### config.mk
export PLATFORM = asap7
export DESIGN_NAME = proc_run_ctrl
export DESIGN_NICKNAME = d
export VERILOG_FILES = /design/src/rtl/proc_ctrl_pkg.sv /design/src/rtl/proc_run_timer.sv /design/src/rtl/proc_run_ctrl.sv
export SDC_FILE = /design/constraint.sdc
export NUM_CORES = 1
export LEC_CHECK = 0
export BUFFER_PORTS_ARGS = -buffer_cell BUFx4_ASAP7_75t_R
export CORE_MARGIN = 2.5
export CORE_UTILIZATION = 51
export CORNER = WC
export CTS_CLUSTER_DIAMETER = 8
export DETAILED_ROUTE_END_ITERATION = 10
export PLACE_DENSITY = 0.79
export SLEW_MARGIN = 20
export SYNTH_ARGS = -nofsm -noshare
export SYNTH_HDL_FRONTEND = slang
export SYNTH_SLANG_ARGS = --single-unit
### constraint.sdc
# times in ps, capacitances in fF
create_clock -name clock -period 611 [get_ports clock]
set_input_delay 183.3 -clock clock [delete_from_list [all_inputs] [get_ports clock]]
set_output_delay 183.3 -clock clock [all_outputs]
set_load 3 [all_outputs]
### src/rtl/proc_ctrl_pkg.sv
// Shared types and default widths for the processor run controller.
package proc_ctrl_pkg;

  typedef enum logic [1:0] {
    ST_IDLE,
    ST_LOAD,
    ST_RUN,
    ST_DUMP
  } state_e;

  localparam int unsigned ADDR_W_DEF = 9;
  localparam int unsigned DATA_W_DEF = 32;
  localparam int unsigned RID_W_DEF  = 4;
  localparam int unsigned NREGS_DEF  = 16;
  localparam int unsigned CYC_W_DEF  = 16;

endpackage

### src/rtl/proc_run_timer.sv
// Loadable saturating down-counter; expired_o is high once the count reaches zero.
module proc_run_timer #(
  parameter int unsigned W = 16
) (
  input  logic         clk_i,
  input  logic         rst_ni,
  input  logic         load_i,
  input  logic [W-1:0] load_val_i,
  input  logic         en_i,
  output logic         expired_o
);

  logic [W-1:0] cnt_q, cnt_d;

  always_comb begin
    cnt_d = cnt_q;
    if (load_i) begin
      cnt_d = load_val_i;
    end else if (en_i && (cnt_q != '0)) begin
      cnt_d = cnt_q - W'(1);
    end
  end

  always_ff @(posedge clk_i or negedge rst_ni) begin
    if (!rst_ni) begin
      cnt_q <= '0;
    end else begin
      cnt_q <= cnt_d;
    end
  end

  assign expired_o = (cnt_q == '0);

endmodule

### src/rtl/proc_run_ctrl.sv
// Load / run / register-dump sequencer for the single-cycle processor core.
module proc_run_ctrl
  import proc_ctrl_pkg::*;
#(
  parameter int unsigned ADDR_W = ADDR_W_DEF,
  parameter int unsigned DATA_W = DATA_W_DEF,
  parameter int unsigned RID_W  = RID_W_DEF,
  parameter int unsigned NREGS  = NREGS_DEF,
  parameter int unsigned CYC_W  = CYC_W_DEF
) (
  input  logic              clock,
  input  logic              reset_n,
  input  logic              start,
  input  logic [ADDR_W-1:0] prog_len,
  input  logic [CYC_W-1:0]  run_cycles,
  output logic              src_req,
  output logic [ADDR_W-1:0] src_addr,
  input  logic              src_valid,
  input  logic [DATA_W-1:0] src_data,
  output logic [ADDR_W-1:0] addr,
  output logic              wEn,
  output logic [DATA_W-1:0] wDat,
  output logic              working,
  output logic [RID_W-1:0]  rID,
  input  logic [DATA_W-1:0] rdata,
  output logic              dump_valid,
  input  logic              dump_ready,
  output logic [RID_W-1:0]  dump_id,
  output logic [DATA_W-1:0] dump_data,
  output logic              busy,
  output logic              done
);

  localparam logic [RID_W-1:0] LAST_ID = RID_W'(NREGS - 1);

  state_e            state_q, state_d;
  logic [ADDR_W-1:0] len_q, src_addr_q, buf_idx_q, addr_q;
  logic [DATA_W-1:0] buf_dat_q, wdat_q, dump_data_q;
  logic [RID_W-1:0]  rid_q, dump_id_q;
  logic              run_zero_q, acc_done_q, buf_vld_q, wen_q;
  logic              dump_valid_q, done_q;
  logic              start_acc, accept, last_write, dump_hs, timer_expired;
  logic [CYC_W-1:0]  timer_val;

  assign start_acc  = (state_q == ST_IDLE) && start;
  assign accept     = src_req && src_valid;
  assign last_write = wen_q && (addr_q == len_q - ADDR_W'(1));
  assign dump_hs    = dump_valid_q && dump_ready;
  // Timer is loaded at start with R-1 so it expires on the last working cycle.
  assign timer_val  = (run_cycles == '0) ? '0 : run_cycles - CYC_W'(1);

  proc_run_timer #(.W(CYC_W)) u_timer (
    .clk_i      (clock),
    .rst_ni     (reset_n),
    .load_i     (start_acc),
    .load_val_i (timer_val),
    .en_i       (state_q == ST_RUN),
    .expired_o  (timer_expired)
  );

  always_ff @(posedge clock or negedge reset_n) begin
    if (!reset_n) begin
      state_q <= ST_IDLE;
    end else begin
      state_q <= state_d;
    end
  end

  always_comb begin
    state_d = state_q;
    unique case (state_q)
      ST_IDLE: if (start) begin
        if (prog_len != '0)        state_d = ST_LOAD;
        else if (run_cycles != '0) state_d = ST_RUN;
        else                       state_d = ST_DUMP;
      end
      ST_LOAD: if (last_write)    state_d = run_zero_q ? ST_DUMP : ST_RUN;
      ST_RUN:  if (timer_expired) state_d = ST_DUMP;
      ST_DUMP: if (done_q)        state_d = ST_IDLE;
      default:                    state_d = ST_IDLE;
    endcase
  end

  always_comb begin
    src_req = (state_q == ST_LOAD) && !acc_done_q;
    working = (state_q == ST_RUN);
    busy    = (state_q != ST_IDLE);
  end

  // Accepted words pass through a one-entry buffer before the imem write.
  always_ff @(posedge clock or negedge reset_n) begin
    if (!reset_n) begin
      len_q      <= '0;
      run_zero_q <= 1'b0;
      src_addr_q <= '0;
      acc_done_q <= 1'b0;
      buf_vld_q  <= 1'b0;
      buf_idx_q  <= '0;
      buf_dat_q  <= '0;
      wen_q      <= 1'b0;
      addr_q     <= '0;
      wdat_q     <= '0;
    end else begin
      if (start_acc) begin
        len_q      <= prog_len;
        run_zero_q <= (run_cycles == '0);
        src_addr_q <= '0;
        acc_done_q <= 1'b0;
      end else if (accept) begin
        if (src_addr_q == len_q - ADDR_W'(1)) acc_done_q <= 1'b1;
        else                                  src_addr_q <= src_addr_q + ADDR_W'(1);
      end
      buf_vld_q <= accept;
      if (accept) begin
        buf_idx_q <= src_addr_q;
        buf_dat_q <= src_data;
      end
      wen_q <= buf_vld_q;
      if (buf_vld_q) begin
        addr_q <= buf_idx_q;
        wdat_q <= buf_dat_q;
      end
    end
  end

  // Each register: one settle cycle after rID changes, then capture and hold.
  always_ff @(posedge clock or negedge reset_n) begin
    if (!reset_n) begin
      rid_q        <= '0;
      dump_valid_q <= 1'b0;
      dump_id_q    <= '0;
      dump_data_q  <= '0;
      done_q       <= 1'b0;
    end else if (state_q != ST_DUMP) begin
      rid_q        <= '0;
      dump_valid_q <= 1'b0;
      done_q       <= 1'b0;
    end else if (done_q) begin
      done_q <= 1'b0;
    end else if (dump_hs) begin
      dump_valid_q <= 1'b0;
      if (rid_q == LAST_ID) done_q <= 1'b1;
      else                  rid_q  <= rid_q + RID_W'(1);
    end else if (!dump_valid_q) begin
      dump_valid_q <= 1'b1;
      dump_id_q    <= rid_q;
      dump_data_q  <= rdata;
    end
  end

  assign src_addr   = src_addr_q;
  assign addr       = addr_q;
  assign wEn        = wen_q;
  assign wDat       = wdat_q;
  assign rID        = rid_q;
  assign dump_valid = dump_valid_q;
  assign dump_id    = dump_id_q;
  assign dump_data  = dump_data_q;
  assign done       = done_q;

endmodule

# Word level (Yosys, flattened, before mapping)
# Index checks and enable logic that the tools add are counted.
# W data, S select, Z words.
dict set report totals {
  reg_bits 164
  latch_bits 0
  ramBits 0
  romBits 0
  inputBits 94
  output_inout_bits 96
  word_cells 91
  memories 0
}
dict set report op_classes {
  n_addsub 5
  mul 0
  n_div 0
  order_cmp 0
  n_eq_ne 14
  shift 0
  mux 28
  n_bitwise 4
  reduce_logical 23
}
# op n
set op_table {}
lappend op_table {{$mux W16} 3}
lappend op_table {{$logic_not A16 Y1} 2}
lappend op_table {{$reduce_bool A16 Y1} 2}
lappend op_table {{$sub A16 B1 Y16 const B} 2}
lappend op_table {{$mux W9} 3}
lappend op_table {{$eq A9 B9 Y1} 2}
lappend op_table {{$mux W4} 4}
lappend op_table {{$ne A2 B2 Y1 const B} 7}
lappend op_table {{$mux W1} 12}
lappend op_table {{$mux W2} 5}
lappend op_table {{$reduce_bool A2 Y1} 5}
lappend op_table {{$add A9 B1 Y9 const B} 1}
lappend op_table {{$reduce_bool A9 Y1} 1}
lappend op_table {{$sub A9 B1 Y9 const B} 1}
lappend op_table {{$pmux W2 S4} 1}
lappend op_table {{$reduce_and A4 Y1} 2}
lappend op_table {{$logic_and A1 B1 Y1} 6}
lappend op_table {{$add A4 B1 Y4 const B} 1}
lappend op_table {{$eq A2 B2 Y1 const B} 2}
lappend op_table {{$eq A4 B4 Y1 const B} 1}
lappend op_table {{$not A1 Y1} 4}
lappend op_table {{$reduce_and A2 Y1} 2}
lappend op_table {{$reduce_and A3 Y1} 1}
lappend op_table {{$eq A2 B1 Y1 const B} 1}
lappend op_table {{3 further kinds} 3}

# Depth between registers and ports, before layout
# Gate-level depths: netlist (run 1).
dict set report logic_depth {
  word_depth 5
  depth_mapped 10
  ltp_nobuf 7
}

# Cells and area by module
# A second synthesis (run 1) with hierarchy kept.
dict set report unflattened {
  cells_unflattened 875
  hier_area_um2 128.173
}
# module n_inst cells_each area_per_inst_um2 seq_area_each_um2
set by_module_without_submodules {}
lappend by_module_without_submodules {proc_run_ctrl 1 748 108.548 56.104}
lappend by_module_without_submodules {proc_run_timer 1 127 19.625 6.065}

# Least setup slack after synthesis (run 1)
# OpenSTA, ideal clock, no wires.
dict set report synth_timing {
  path_kind {input-to-reg}
  start {in run_cycles[4]}
  end {reg u_timer.cnt_q[13]}
  setup_ps 11.9
  arrival_time_ps 600.0
  required_ps 599.1
  slack_ps -0.9
  cell_stages 9
  path_buffers 2
  cell_sequence {OR5x1 -> OR5x1 -> BUFx3 -> OR4x1 -> BUFx6f -> AND2x4 -> OA21x2 -> AO21x1 -> OA21x2}
}
dict set report synth_between {
  elab_chain_len 3
  word_cells_on_any_way 4
  cone_classes {add/sub (1); mux (2); reduce/logical (1)}
}
# item line
set synth_lines {}
lappend synth_lines {{from (decl)} proc_run_ctrl.sv:15} ;# input logic [CYC_W-1:0] run_cycles,
lappend synth_lines {{$sub A16 B1 Y16 or $logic_not A16 Y1 (tied branches)} proc_run_ctrl.sv:50} ;# assign timer_val = (run_cycles == '0) ? '0 : run_cycles - CYC_W'(1);
lappend synth_lines {{$mux W16 (*)} proc_run_ctrl.sv:50}
lappend synth_lines {{$mux W16 (*)} proc_run_timer.sv:17} ;# if (load_i) begin
lappend synth_lines {{to (signal assigned)} proc_run_timer.sv:28} ;# cnt_q <= cnt_d;
lappend synth_lines {{to (decl)} proc_run_timer.sv:13} ;# logic [W-1:0] cnt_q, cnt_d;
# Mark *: on every way between the ends. The rest lies on a longest branch, timed or not.
# A chain may end at the register's enable or synchronous reset.

# Worst setup path after layout (run 1)
dict set report layout_timing {
  start {reg state_q[1]}
  end {out working}
}
dict set report layout_between {
  elab_chain_len 1
}
# item line
set layout_lines {}
lappend layout_lines {{from (decl)} proc_run_ctrl.sv:36} ;# state_e state_q, state_d;
lappend layout_lines {{from (signal assigned)} proc_run_ctrl.sv:65} ;# state_q <= state_d;
lappend layout_lines {{$eq A2 B2 Y1} proc_run_ctrl.sv:86} ;# working = (state_q == ST_RUN);
lappend layout_lines {{to (decl)} proc_run_ctrl.sv:23} ;# output logic working,
# No other way between the ends.

==> summary.md, run 1 <==
| Metric | Value |
|---|---|
| Clock sinks | `164` |
| Cells after Synth | `820` |
| Maxcap violations | `0` |
| Horiz. Die Dim | `20.41 microns` |
| Global route total overflow | `0` |
| FP Rows | `56` |
| Slowest stage cell, crit path | `DFFASRHQNx1` |
| ANT cells | `0` |
| Yosys cell types | `37` |
| DRC Markers | `0` |
| Max-Slew Margin vs Limit | `31.22%` |
| WHS | `44.53 ps` |
| Starting density of the core | `52.22%` |
| Post-cts sizing count | `0` |
| CP required | `428 ps` |
| Worst-path clk slew | `29 ps` |
| CTS Buffer Depth | `2` |
| CP top delay family | `flip-flops` |
| CP cell instances | `INVx1 -> AND2x2 -> BUFx4` |
| Core area | `231.9 sq um` |
| Nets | `1273` |
| Total Routed Length | `2615 microns` |
| Power per cell area | `9186 nW/um^2` |
| Hold Vio Cnt, Final | `0` |
| Wire length per cell | `2.005 microns` |
| H-tree depth | `4` |
| Post-Place Cell Area | `149.9 sq um` |
| Placed Cells | `1268` |
| Finished Cell Area | `157.5 sq um` |
| Ys flop type | `DFFASRHQNx1` |
| Share of cells above drive strength 1 | `33.56%` |
| FFs w/ async S/R, synth | `100.0%` |
| Final WS setup | `24.62 ps` |
| Crit path DAT | `403 ps` |
| Max-slew violations | `0` |
| Vias in the first global route | `7686` |
| Post CTS Setup Buffer Count | `0` |
| CP bufs+invs | `2` |
| Post-synthesis area per instance | `0.1477 sq um` |
| Total number of yosys warnings | `1` |
| Slew @ Worst Pin | `220.1 ps` |
| DR iter-0 viols | `214` |
| Post-synthesis cell area | `121.1 sq um` |
| GPL Wtd Cong | `0.5317` |
| IO Count | `190` |
| Max stage delay on crit path | `137 ps` |
| Final setup vio count | `0` |
| Total power | `1.447 mW` |
| Vias/cell | `6.444` |
| Setup TNS | `0 ps` |
| CTS tree | `built` |
| First-pass GRT wire length | `4003 microns` |
| Max VDD drop | `4.007 mV` |
| CTS Buf Count | `17` |
| Die Y | `20.41 microns` |
| Final Util | `67.93%` |
| HP Class | `primary input to asynchronous set/reset pin` |
| CP Class | `register to primary output` |
| Worst Setup End Kind | `primary output` |
| IO buf count | `189` |
| GR Util All Layers | `7.455%` |
| Area Growth Syn to Fin | `30.08%` |
| Fin cells | `1304` |
| Hold_buf cts | `0` |
| Fin crit share | `95.97%` |
| Antenna viol nets, final | `0` |
| Pre-CTS setup slack | `-31.65 ps` |
| Via count | `8403` |
| Clock Latency Late Sink | `126 ps` |
| Pre-antenna DRT Iters | `4` |
| HPWL after detailed placement | `2032 microns` |
| Synth Register Bits | `164` |
| Status | `complete, no violations` |
| P_leak | `1560 nW` |
| Worst clock skew | `10.37 ps` |
| Max FO, Critical Path | `9` |
| Die area | `416.5 sq um` |
| Largest net degree at the start of global routing | `86` |
| Register area share after synthesis | `51.34%` |
| Clock Tree Root | `BUFx4` |
| Fmax | `1705 MHz` |
| Startpoint class of the critical path | `register` |
| RSZ-0062 raised after global routing | `false` |
| Crit path time final | `586.4 ps` |
[cells in the mapped netlist, types with 2 or more instances]
cell type	instances	area [sq um]
OR4x1	7	0.7144
BUFx2	42	3.062
OR2x2	9	0.7873
OR3x1	16	1.400
AO22x1	3	0.3937
XOR2x2	6	0.9623
DFFASRHQNx1	164	62.17
AOI21x1	8	0.9331
AND3x1	24	2.100
AND4x1	12	1.225
OAI21x1	11	1.283
BUFx3	5	0.4374
NOR2x1	86	7.523
AO21x1	94	8.223
AND2x4	2	0.2916
AND3x4	2	0.4082
AO32x1	2	0.2333
INVx1	111	4.855
AND2x2	9	0.7873
XNOR2x2	33	5.293
OA21x2	67	6.838
OA211x2	8	0.9331
OA31x2	2	0.4374
AOI211x1	3	0.5249
BUFx6f	2	0.2916
OR5x1	5	0.5832
NAND2x1	75	6.561
AND5x1	2	0.2333
NOR3x1	2	0.3208
[area by class of cell]
type,count,area (sq um)
Sequential cell,164,62.17
Multi-Input combinational cell,495,50.23
Inverter,111,4.928
Tie cell,164,7.173
Tap cell,112,3.266
Fill cell,1165,74.37
Timing Repair Buffer,226,23.39
Clock buffer,19,3.776
Clock inverter,13,2.581
[routing by layer]
metal	routed length, microns	share of wire, %	global-route usage, %
M2	926	35	15.80
M5	154	5.9	2.922
M7	0	0	0
M3	1251	48	14.87
M4	282	11	2.943
M6	0	0	0
[worst paths after layout]
check | slack (ps) | start | depth (start not counted) | to
worst min-delay path | 45 | reset_n | 1 | wDat[18]
worst max-delay path | 25 | state_q[1] | 3 | working
max in group asynchronous | 417 | reset_n | 3 | u_timer.cnt_q[11]
min in group clock | 85 | acc_done_q | 1 | acc_done_q
worst min register to register | 85 | acc_done_q | 1 | acc_done_q
worst max register to register | 42 | len_q[2] | 8 | src_addr[8]
[report_power, final]
group	switching (mW)	internal [mW]	total, mW
registers	0.0889	0.419	0.508
clock network	0.110	0.114	0.224
logic	0.333	0.380	0.715
total	0.532	0.914	1.45
[cells by family after synthesis]
logic type / Yosys count / synth area share [%]
AO/OA/AOI/OAI: 201 / 16.71
XOR/XNOR: 41 / 5.455
buffers and inverters: 160 / 7.140
flip-flops: 164 / 51.34
other: 1 / 0.03612
AND/OR/NAND/NOR: 253 / 19.31
[state kept, by name, summed over array words and instances (netlist names)]
name and count:
acc_done_q 1, addr 9, buf_dat_q 32, buf_idx_q 9, buf_vld_q 1, done 1
dump_data 32, dump_id 4, dump_valid 1, len_q 9, rID 4, run_zero_q 1
src_addr 9, state_q 2, u_timer.cnt_q 16, wDat 32, wEn 1
[cells in the final DEF (no fill, tap or decap), types with 3 or more instances in the layout]
cell          count
AND2x2            9
AND3x1           24
AND4x1           12
AO21x1           94
AO22x1            3
AOI211x1          3
AOI21x1           8
BUFx10           18
BUFx16f           4
BUFx2            24
BUFx3             4
BUFx4           189
BUFx6f            4
CKINVDCx5p33      3
DFFASRHQNx1     164
INVx1           109
INVx6             4
NAND2x1          75
NOR2x1           86
OA211x2           8
OA21x2           67
OAI21x1          11
OR2x2             9
OR3x1            16
OR4x1             7
OR5x1             5
TIEHIx1         164
XNOR2x2          33
XOR2x2            6
No activity file was read; power rests on OpenSTA's default activity.
==> inputs of run 2 (changes only) <==
--- a/config.mk
+++ b/config.mk
@@ -12,6 +12,7 @@
 export CTS_CLUSTER_DIAMETER = 8
 export DETAILED_ROUTE_END_ITERATION = 10
 export PLACE_DENSITY = 0.79
+export SETUP_SLACK_MARGIN = 50.0
 export SLEW_MARGIN = 20
 export SYNTH_ARGS = -nofsm -noshare
 export SYNTH_HDL_FRONTEND = slang
==> run 2 against run 1 <==
Largest power group unchanged. First-iteration DRC count increased by 18%. Sequential share of layout area decreased by 0.058 points. Clock skew decreased by 0.92 ps. Cell count increased by 0.69%. Total power increased by 0.25%. Routed wire length increased by 1.3%. Count of clock-buffer cells in the layout increased by 1. Cell area increased by 0.15%. Via count increased by 0.74%. Non-clock buffer count increased by 9.
==> summary.md, run 2 (synthesis results as in run 1) <==
| Metric | Value |
|---|---|
| Largest net degree at the start of global routing | `89 (was 86)` |
| Layout fillers | `1207 (was 1165)` |
| Vias/cell | `6.447 (was 6.444)` |
| Crit path capture | `working (unchanged)` |
| Share of cells above drive strength 1 | `34.39% (was 33.56%)` |
| Fmax | `1814 MHz (was 1705 MHz)` |
| CP startpoint | `state_q[1] (unchanged)` |
| Final setup vio count | `0 (unchanged)` |
| CTS Buffer Depth | `2 (unchanged)` |
| Fin crit share | `90.23% (was 95.97%)` |
| CTS Buf Count | `17 (unchanged)` |
| Nets | `1282 (was 1273)` |
| DRC Markers | `0 (unchanged)` |
| IO Count | `190 (unchanged)` |
| P_leak | `1562 nW (was 1560 nW)` |
| Max-slew violations | `0 (unchanged)` |
| CP Class | `register to primary output (unchanged)` |
| Starting density of the core | `52.22% (unchanged)` |
| R2r endpoint | `src_addr[1] (was src_addr[8])` |
| Post-Place Cell Area | `149.9 sq um (about the same)` |
| Pre-antenna DRT Iters | `3 (was 4)` |
| Hold Vio Cnt, Final | `0 (unchanged)` |
| Wire length per cell | `2.018 microns (was 2.005 microns)` |
| Clock sinks | `164 (unchanged)` |
| Commonest non-fill, non-tap cells in the layout | `BUFx4 (188), DFFASRHQNx1 (164), TIEHIx1 (164) (was BUFx4 (189), DFFASRHQNx1 (164), TIEHIx1 (164))` |
| Total power | `1.451 mW (was 1.447 mW)` |
| Horiz. Die Dim | `20.41 microns (unchanged)` |
| GPL Wtd Cong | `0.5337 (was 0.5317)` |
| Fin cells | `1313 (was 1304)` |
| Clock Tree Root | `BUFx4 (unchanged)` |
| Die area | `416.5 sq um (unchanged)` |
| Core area | `231.9 sq um (unchanged)` |
| Reg-to-reg setup timing slack | `67 ps (was 42 ps)` |
| First-pass GRT wire length | `4054 microns (was 4003 microns)` |
| Most common cell after layout, fill and taps aside | `BUFx4 (unchanged)` |
| CTS tree | `built (unchanged)` |
| Max FO, Critical Path | `6 (was 9)` |
| RSZ-0062 raised after global routing | `true (was false)` |
| Final Util | `68.03% (was 67.93%)` |
| Maxcap violations | `0 (unchanged)` |
| Worst clock skew | `9.455 ps (was 10.37 ps)` |
| Startpoint class of the critical path | `register (unchanged)` |
| Total Routed Length | `2650 microns (was 2615 microns)` |
| Clock Latency Late Sink | `125 ps (was 126 ps)` |
| Vias in the first global route | `7601 (was 7686)` |
| Finished Cell Area | `157.7 sq um (was 157.5 sq um)` |
| HPWL after detailed placement | `2053 microns (was 2032 microns)` |
| Max-Slew Margin vs Limit | `30.92% (was 31.22%)` |
| Area Growth Syn to Fin | `30.27% (was 30.08%)` |
| FP Rows | `56 (unchanged)` |
| Antenna viol nets, final | `0 (unchanged)` |
| DR iter-0 viols | `253 (was 214)` |
| H-tree depth | `4 (unchanged)` |
| HP Class | `primary input to asynchronous set/reset pin (unchanged)` |
| Global route total overflow | `0 (unchanged)` |
| IO buf count | `189 (unchanged)` |
| CP required | `428 ps (about the same)` |
| Die Y | `20.41 microns (unchanged)` |
| Crit path time final | `551.3 ps (was 586.4 ps)` |
| Status | `complete, no violations (unchanged)` |
| Worst-path clk slew | `26 ps (was 29 ps)` |
| WL M2 | `935 microns (was 926 microns)` |
| Reg-to-Reg Start | `len_q[1] (was len_q[2])` |
| Slew @ Worst Pin | `221.1 ps (was 220.1 ps)` |
| Worst Setup End Kind | `primary output (unchanged)` |
| Crit path DAT | `368 ps (was 403 ps)` |
| Reg2reg path depth | `9 (was 8)` |
| M3 WL post-DR | `1212 microns (was 1251 microns)` |
| GR Util All Layers | `7.566% (was 7.455%)` |
| ANT cells | `0 (unchanged)` |
| Final WS setup | `59.71 ps (was 24.62 ps)` |
| Pre-CTS setup slack | `-8.522 ps (was -31.65 ps)` |
| Via count | `8465 (was 8403)` |
| Placed Cells | `1266 (was 1268)` |
| M4 WL post-DR | `310 microns (was 282 microns)` |
| Max VDD drop | `3.330 mV (was 4.007 mV)` |
| Power per cell area | `9196 nW/um^2 (was 9186 nW/um^2)` |
==> run 2: cell count changes in the layout (fill, tap and decap cells not counted), sizes merged <==
cell | previous run | this run
INV | 119 | 120
BUF | 245 | 255
CKINVDC | 5 | 3
==> run 2: how the worst min path moves through the flow <==
stage	start	slack (ps)	to	cells past startpoint
finish	reset_n	40	wDat[22]	1
global route	reset_n	29	wDat[22]	1
CTS	reset_n	83	wDat[22]	1
detailed placement	acc_done_q	86	acc_done_q	1
global placement	acc_done_q	85	acc_done_q	1
floorplan	acc_done_q	80	acc_done_q	1
==> run 2: final cells by class <==
type                            count  area [sq um]  share of cell area [%]
Timing Repair Buffer              235         24.01                   15.22
Clock inverter                     12         1.997                   1.266
Sequential cell                   164         62.17                   39.41
Clock buffer                       20         3.849                   2.440
Multi-Input combinational cell    495         50.30                   31.89
Tie cell                          164         7.173                   4.548
Inverter                          111         4.972                   3.152
Tap cell                          112         3.266                   2.070
==> run 2: routing by layer <==
metal | GRT usage (%) | vias to the layer above | part of all wire [%]
M1 | - | 3210 | -
M2 | 16.34 | 4631 | 35
M3 | 14.14 | 487 | 46
M4 | 3.498 | 135 | 12
M5 | 3.405 | 2 | 7.2
M6 | 0 | 0 | 0
M7 | 0 | - | 0
==> run 2: stage by stage <==
step	TNS [ps]	hold slack [ps]
6_report	0	39.52
3_5_place_dp	-13.31	86.22
4_1_cts	0	83.12
5_1_grt	0	29.31
2_1_floorplan	0	80.30
3_3_place_gp	-5.064	84.74
==> run 2: power breakdown <==
group          switching, mW  total, mW  internal (mW)
sequential            0.0861      0.506          0.419
clock                  0.105      0.219          0.113
combinational          0.340      0.726          0.385
==> run 2: worst max-delay path, stage by stage, from the launching register on <==
cell and delay (ps):
DFFASRHQNx1 123, INVx1 39, AND2x4 40, BUFx4 41
==> run 2: timing repair <==
item,in CTS,in global routing
gates resized for setup,1,6
hold buffers,0,0
endpoints found under the hold margin,0,0
setup buffers,6,7
setup endpoints to repair,9,15
pin swaps,0,0
==> inputs of run 3 (changes only) <==
--- a/config.mk
+++ b/config.mk
@@ -6,6 +6,8 @@
 export NUM_CORES = 1
 export LEC_CHECK = 0
 export BUFFER_PORTS_ARGS = -buffer_cell BUFx4_ASAP7_75t_R
+export CAP_MARGIN = 20
+export CORE_ASPECT_RATIO = 1.1
 export CORE_MARGIN = 2.5
 export CORE_UTILIZATION = 51
 export CORNER = WC
==> constraint.sdc (replaced) <==
# times in ps, capacitances in fF
create_clock -name clock -period 470 [get_ports clock]
set_input_delay 141 -clock clock [delete_from_list [all_inputs] [get_ports clock]]
set_output_delay 141 -clock clock [all_outputs]
set_load 3 [all_outputs]
==> run 3 against run 2 <==
The flow now finishes with violations (negative setup slack). Routed wire length rose by 24%. Cell area is 19% higher. First-iteration DRC count down 35%. Largest cell class unchanged.
==> summary.md, run 3 (synthesis results as in run 1) <==
| Metric | Value |
|---|---|
| Starting density of the core | `51.94% (was 52.22%)` |
| Power per cell area | `12230 nW/um^2 (was 9196 nW/um^2)` |
| CP bufs+invs | `2 (unchanged)` |
| Fin cells | `1584 (was 1313)` |
| CTS tree | `built (unchanged)` |
| CP cell instances | `BUFx3 -> AND3x1 -> XNOR2x2 -> XNOR2x2 -> OA211x2 -> AO21x2 -> BUFx6f -> OAI21x1 -> OA211x2 (was INVx1 -> AND2x4 -> BUFx4)` |
| Max VDD drop | `6.428 mV (was 3.330 mV)` |
| Horiz. Die Dim | `19.69 microns (was 20.41 microns)` |
| Clock sinks | `164 (unchanged)` |
| Global route total overflow | `0 (unchanged)` |
| Pre-antenna DRT Iters | `4 (was 3)` |
| Slowest stage cell, crit path | `DFFASRHQNx1 (unchanged)` |
| Final setup vio count | `15 (was 0)` |
| GR Util All Layers | `8.662% (was 7.566%)` |
| P_leak | `2202 nW (was 1562 nW)` |
| Final WS setup | `-44.94 ps (was 59.71 ps)` |
| Total Routed Length | `3297 microns (was 2650 microns)` |
| DR iter-0 viols | `165 (was 253)` |
| Total power | `2.301 mW (was 1.451 mW)` |
| WL M2 | `1028 microns (was 935 microns)` |
| Maxcap violations | `0 (unchanged)` |
| Max FO, Critical Path | `7 (was 6)` |
| H-tree depth | `4 (unchanged)` |
| HP Class | `primary input to asynchronous set/reset pin (unchanged)` |
| Fin crit share | `109.6%` |
| RSZ-0062 raised after global routing | `true (unchanged)` |
| GPL Wtd Cong | `0.5418 (was 0.5337)` |
| Via count | `9900 (was 8465)` |
| Worst-path clk slew | `26 ps (about the same)` |
| Hold Vio Cnt, Final | `0 (unchanged)` |
| Slew @ Worst Pin | `230.4 ps (was 221.1 ps)` |
| Max stage delay on crit path | `105 ps (was 123 ps)` |
| Clock Tree Root | `BUFx4 (unchanged)` |
| Commonest non-fill, non-tap cells in the layout | `BUFx2 (244), DFFASRHQNx1 (164), TIEHIx1 (164) (was BUFx4 (188), DFFASRHQNx1 (164), TIEHIx1 (164))` |
| Status | `complete, but fails checks (was complete, no violations)` |
| CP required | `563 ps (was 428 ps)` |
| DRC Markers | `0 (unchanged)` |
| Pre-CTS setup slack | `-94.23 ps (was -8.522 ps)` |
| Vias/cell | `6.250 (was 6.447)` |
| Placed Cells | `1326 (was 1266)` |
| Worst Setup End Kind | `register (was primary output)` |
| Failing checks | `negative setup slack` |
| Nets | `1547 (was 1282)` |
| Max-slew violations | `0 (unchanged)` |
| Die Y | `21.16 microns (was 20.41 microns)` |
| M3 WL post-DR | `1694 microns (was 1212 microns)` |
| FP Rows | `59 (was 56)` |
| Max-Slew Margin vs Limit | `28.01% (was 30.92%)` |
| Fmax | `1942 MHz` |
| Vias in the first global route | `8947 (was 7601)` |
| Largest net degree at the start of global routing | `66 (was 89)` |
| ANT cells | `0 (unchanged)` |
| Crit path DAT | `608 ps (was 368 ps)` |
| Startpoint class of the critical path | `register (unchanged)` |
| Clock Latency Late Sink | `125 ps (about the same)` |
| Wire length per cell | `2.081 microns (was 2.018 microns)` |
| M4 WL post-DR | `346 microns (was 310 microns)` |
| First-pass GRT wire length | `4681 microns (was 4054 microns)` |
| Most common cell after layout, fill and taps aside | `BUFx2 (was BUFx4)` |
| CP Class | `register to register (was register to primary output)` |
| IO buf count | `189 (unchanged)` |
| Area Growth Syn to Fin | `55.30% (was 30.27%)` |
| CP top delay family | `compound AO/OA/AOI/OAI gates (was flip-flops)` |
| CTS Buffer Depth | `2 (unchanged)` |
| CTS Buf Count | `17 (unchanged)` |
| HPWL after detailed placement | `2189 microns (was 2053 microns)` |
| Die area | `416.7 sq um (was 416.5 sq um)` |
| Core area | `233.1 sq um (was 231.9 sq um)` |
| Crit path time final | `514.9 ps` |
| WHS | `15.47 ps (was 39.52 ps)` |
| Worst clock skew | `9.120 ps (was 9.455 ps)` |
| IO Count | `190 (unchanged)` |
| Antenna viol nets, final | `0 (unchanged)` |
| Share of cells above drive strength 1 | `51.77% (was 34.39%)` |
| Layout fillers | `900 (was 1207)` |
==> run 3: power breakdown <==
part	switching (mW)	internal, mW
Sequential	0.113	0.545
Combinational	0.579	0.783
Clock	0.137	0.141
Total	0.829	1.47
==> run 3: final timing paths <==
kind	slack, ps	endpoint	cells past startpoint	from
max in group asynchronous	264	buf_dat_q[16]	2	reset_n
max reg2reg	-45	src_addr[3]	9	len_q[1]
max	-45	src_addr[3]	9	len_q[1]
min in group clock	54	dump_data[2]	2	rdata[2]
min	15	buf_dat_q[11]	1	reset_n
min reg2reg	87	acc_done_q	1	acc_done_q
==> run 3: per-layer routing <==
layer  share of wire [%]  track usage (%)  vias to the layer above
M2                    31            16.96                     5377
M6                     0                0                        0
M5                   6.9            4.241                        0
M4                    10            3.306                      138
M7                     0                0                        -
M1                     -                -                     3740
M3                    51            17.90                      645
==> run 3: cell type report <==
type | instances | area (sq um) | share of cell area (%)
sequential | 164 | 62.17 | 33.06
tie | 164 | 7.173 | 3.815
inverter | 111 | 5.657 | 3.008
timing repair inverter | 1 | 0.1166 | 0.06203
timing repair buffer | 499 | 50.21 | 26.70
clock inverter | 13 | 2.274 | 1.209
tap | 118 | 3.441 | 1.830
multi-input combinational | 495 | 53.36 | 28.38
clock buffer | 19 | 3.645 | 1.938
==> run 3: stage by stage <==
stage | instance area [sq um] | utilization, % | TNS [ps]
after detailed placement | 154.5 | 66.27 | -1442
final | 188.1 | 80.67 | -461.6
after global placement | 154.5 | 66.27 | -1347
after global routing | 188.1 | 80.67 | -638.2
after floorplan | 128.8 | - | -1076
after CTS | 175.4 | 75.23 | -398.7
==> run 3: worst register-to-register path, stage by stage (launching register included) <==
cell and delay [ps]:
DFFASRHQNx1 105, BUFx3 39, AND3x1 38, XNOR2x2 59
XNOR2x2 43, OA211x2 55, AO21x2 46, BUFx6f 37
OAI21x1 20, OA211x2 41
==> run 3: timing repair <==
action	4_1_cts	5_1_grt
resized for setup	188	184
pin swaps	22	35
setup buffers	149	67
cloned	0	10
hold buffers	0	0
setup endpoints to repair	124	197
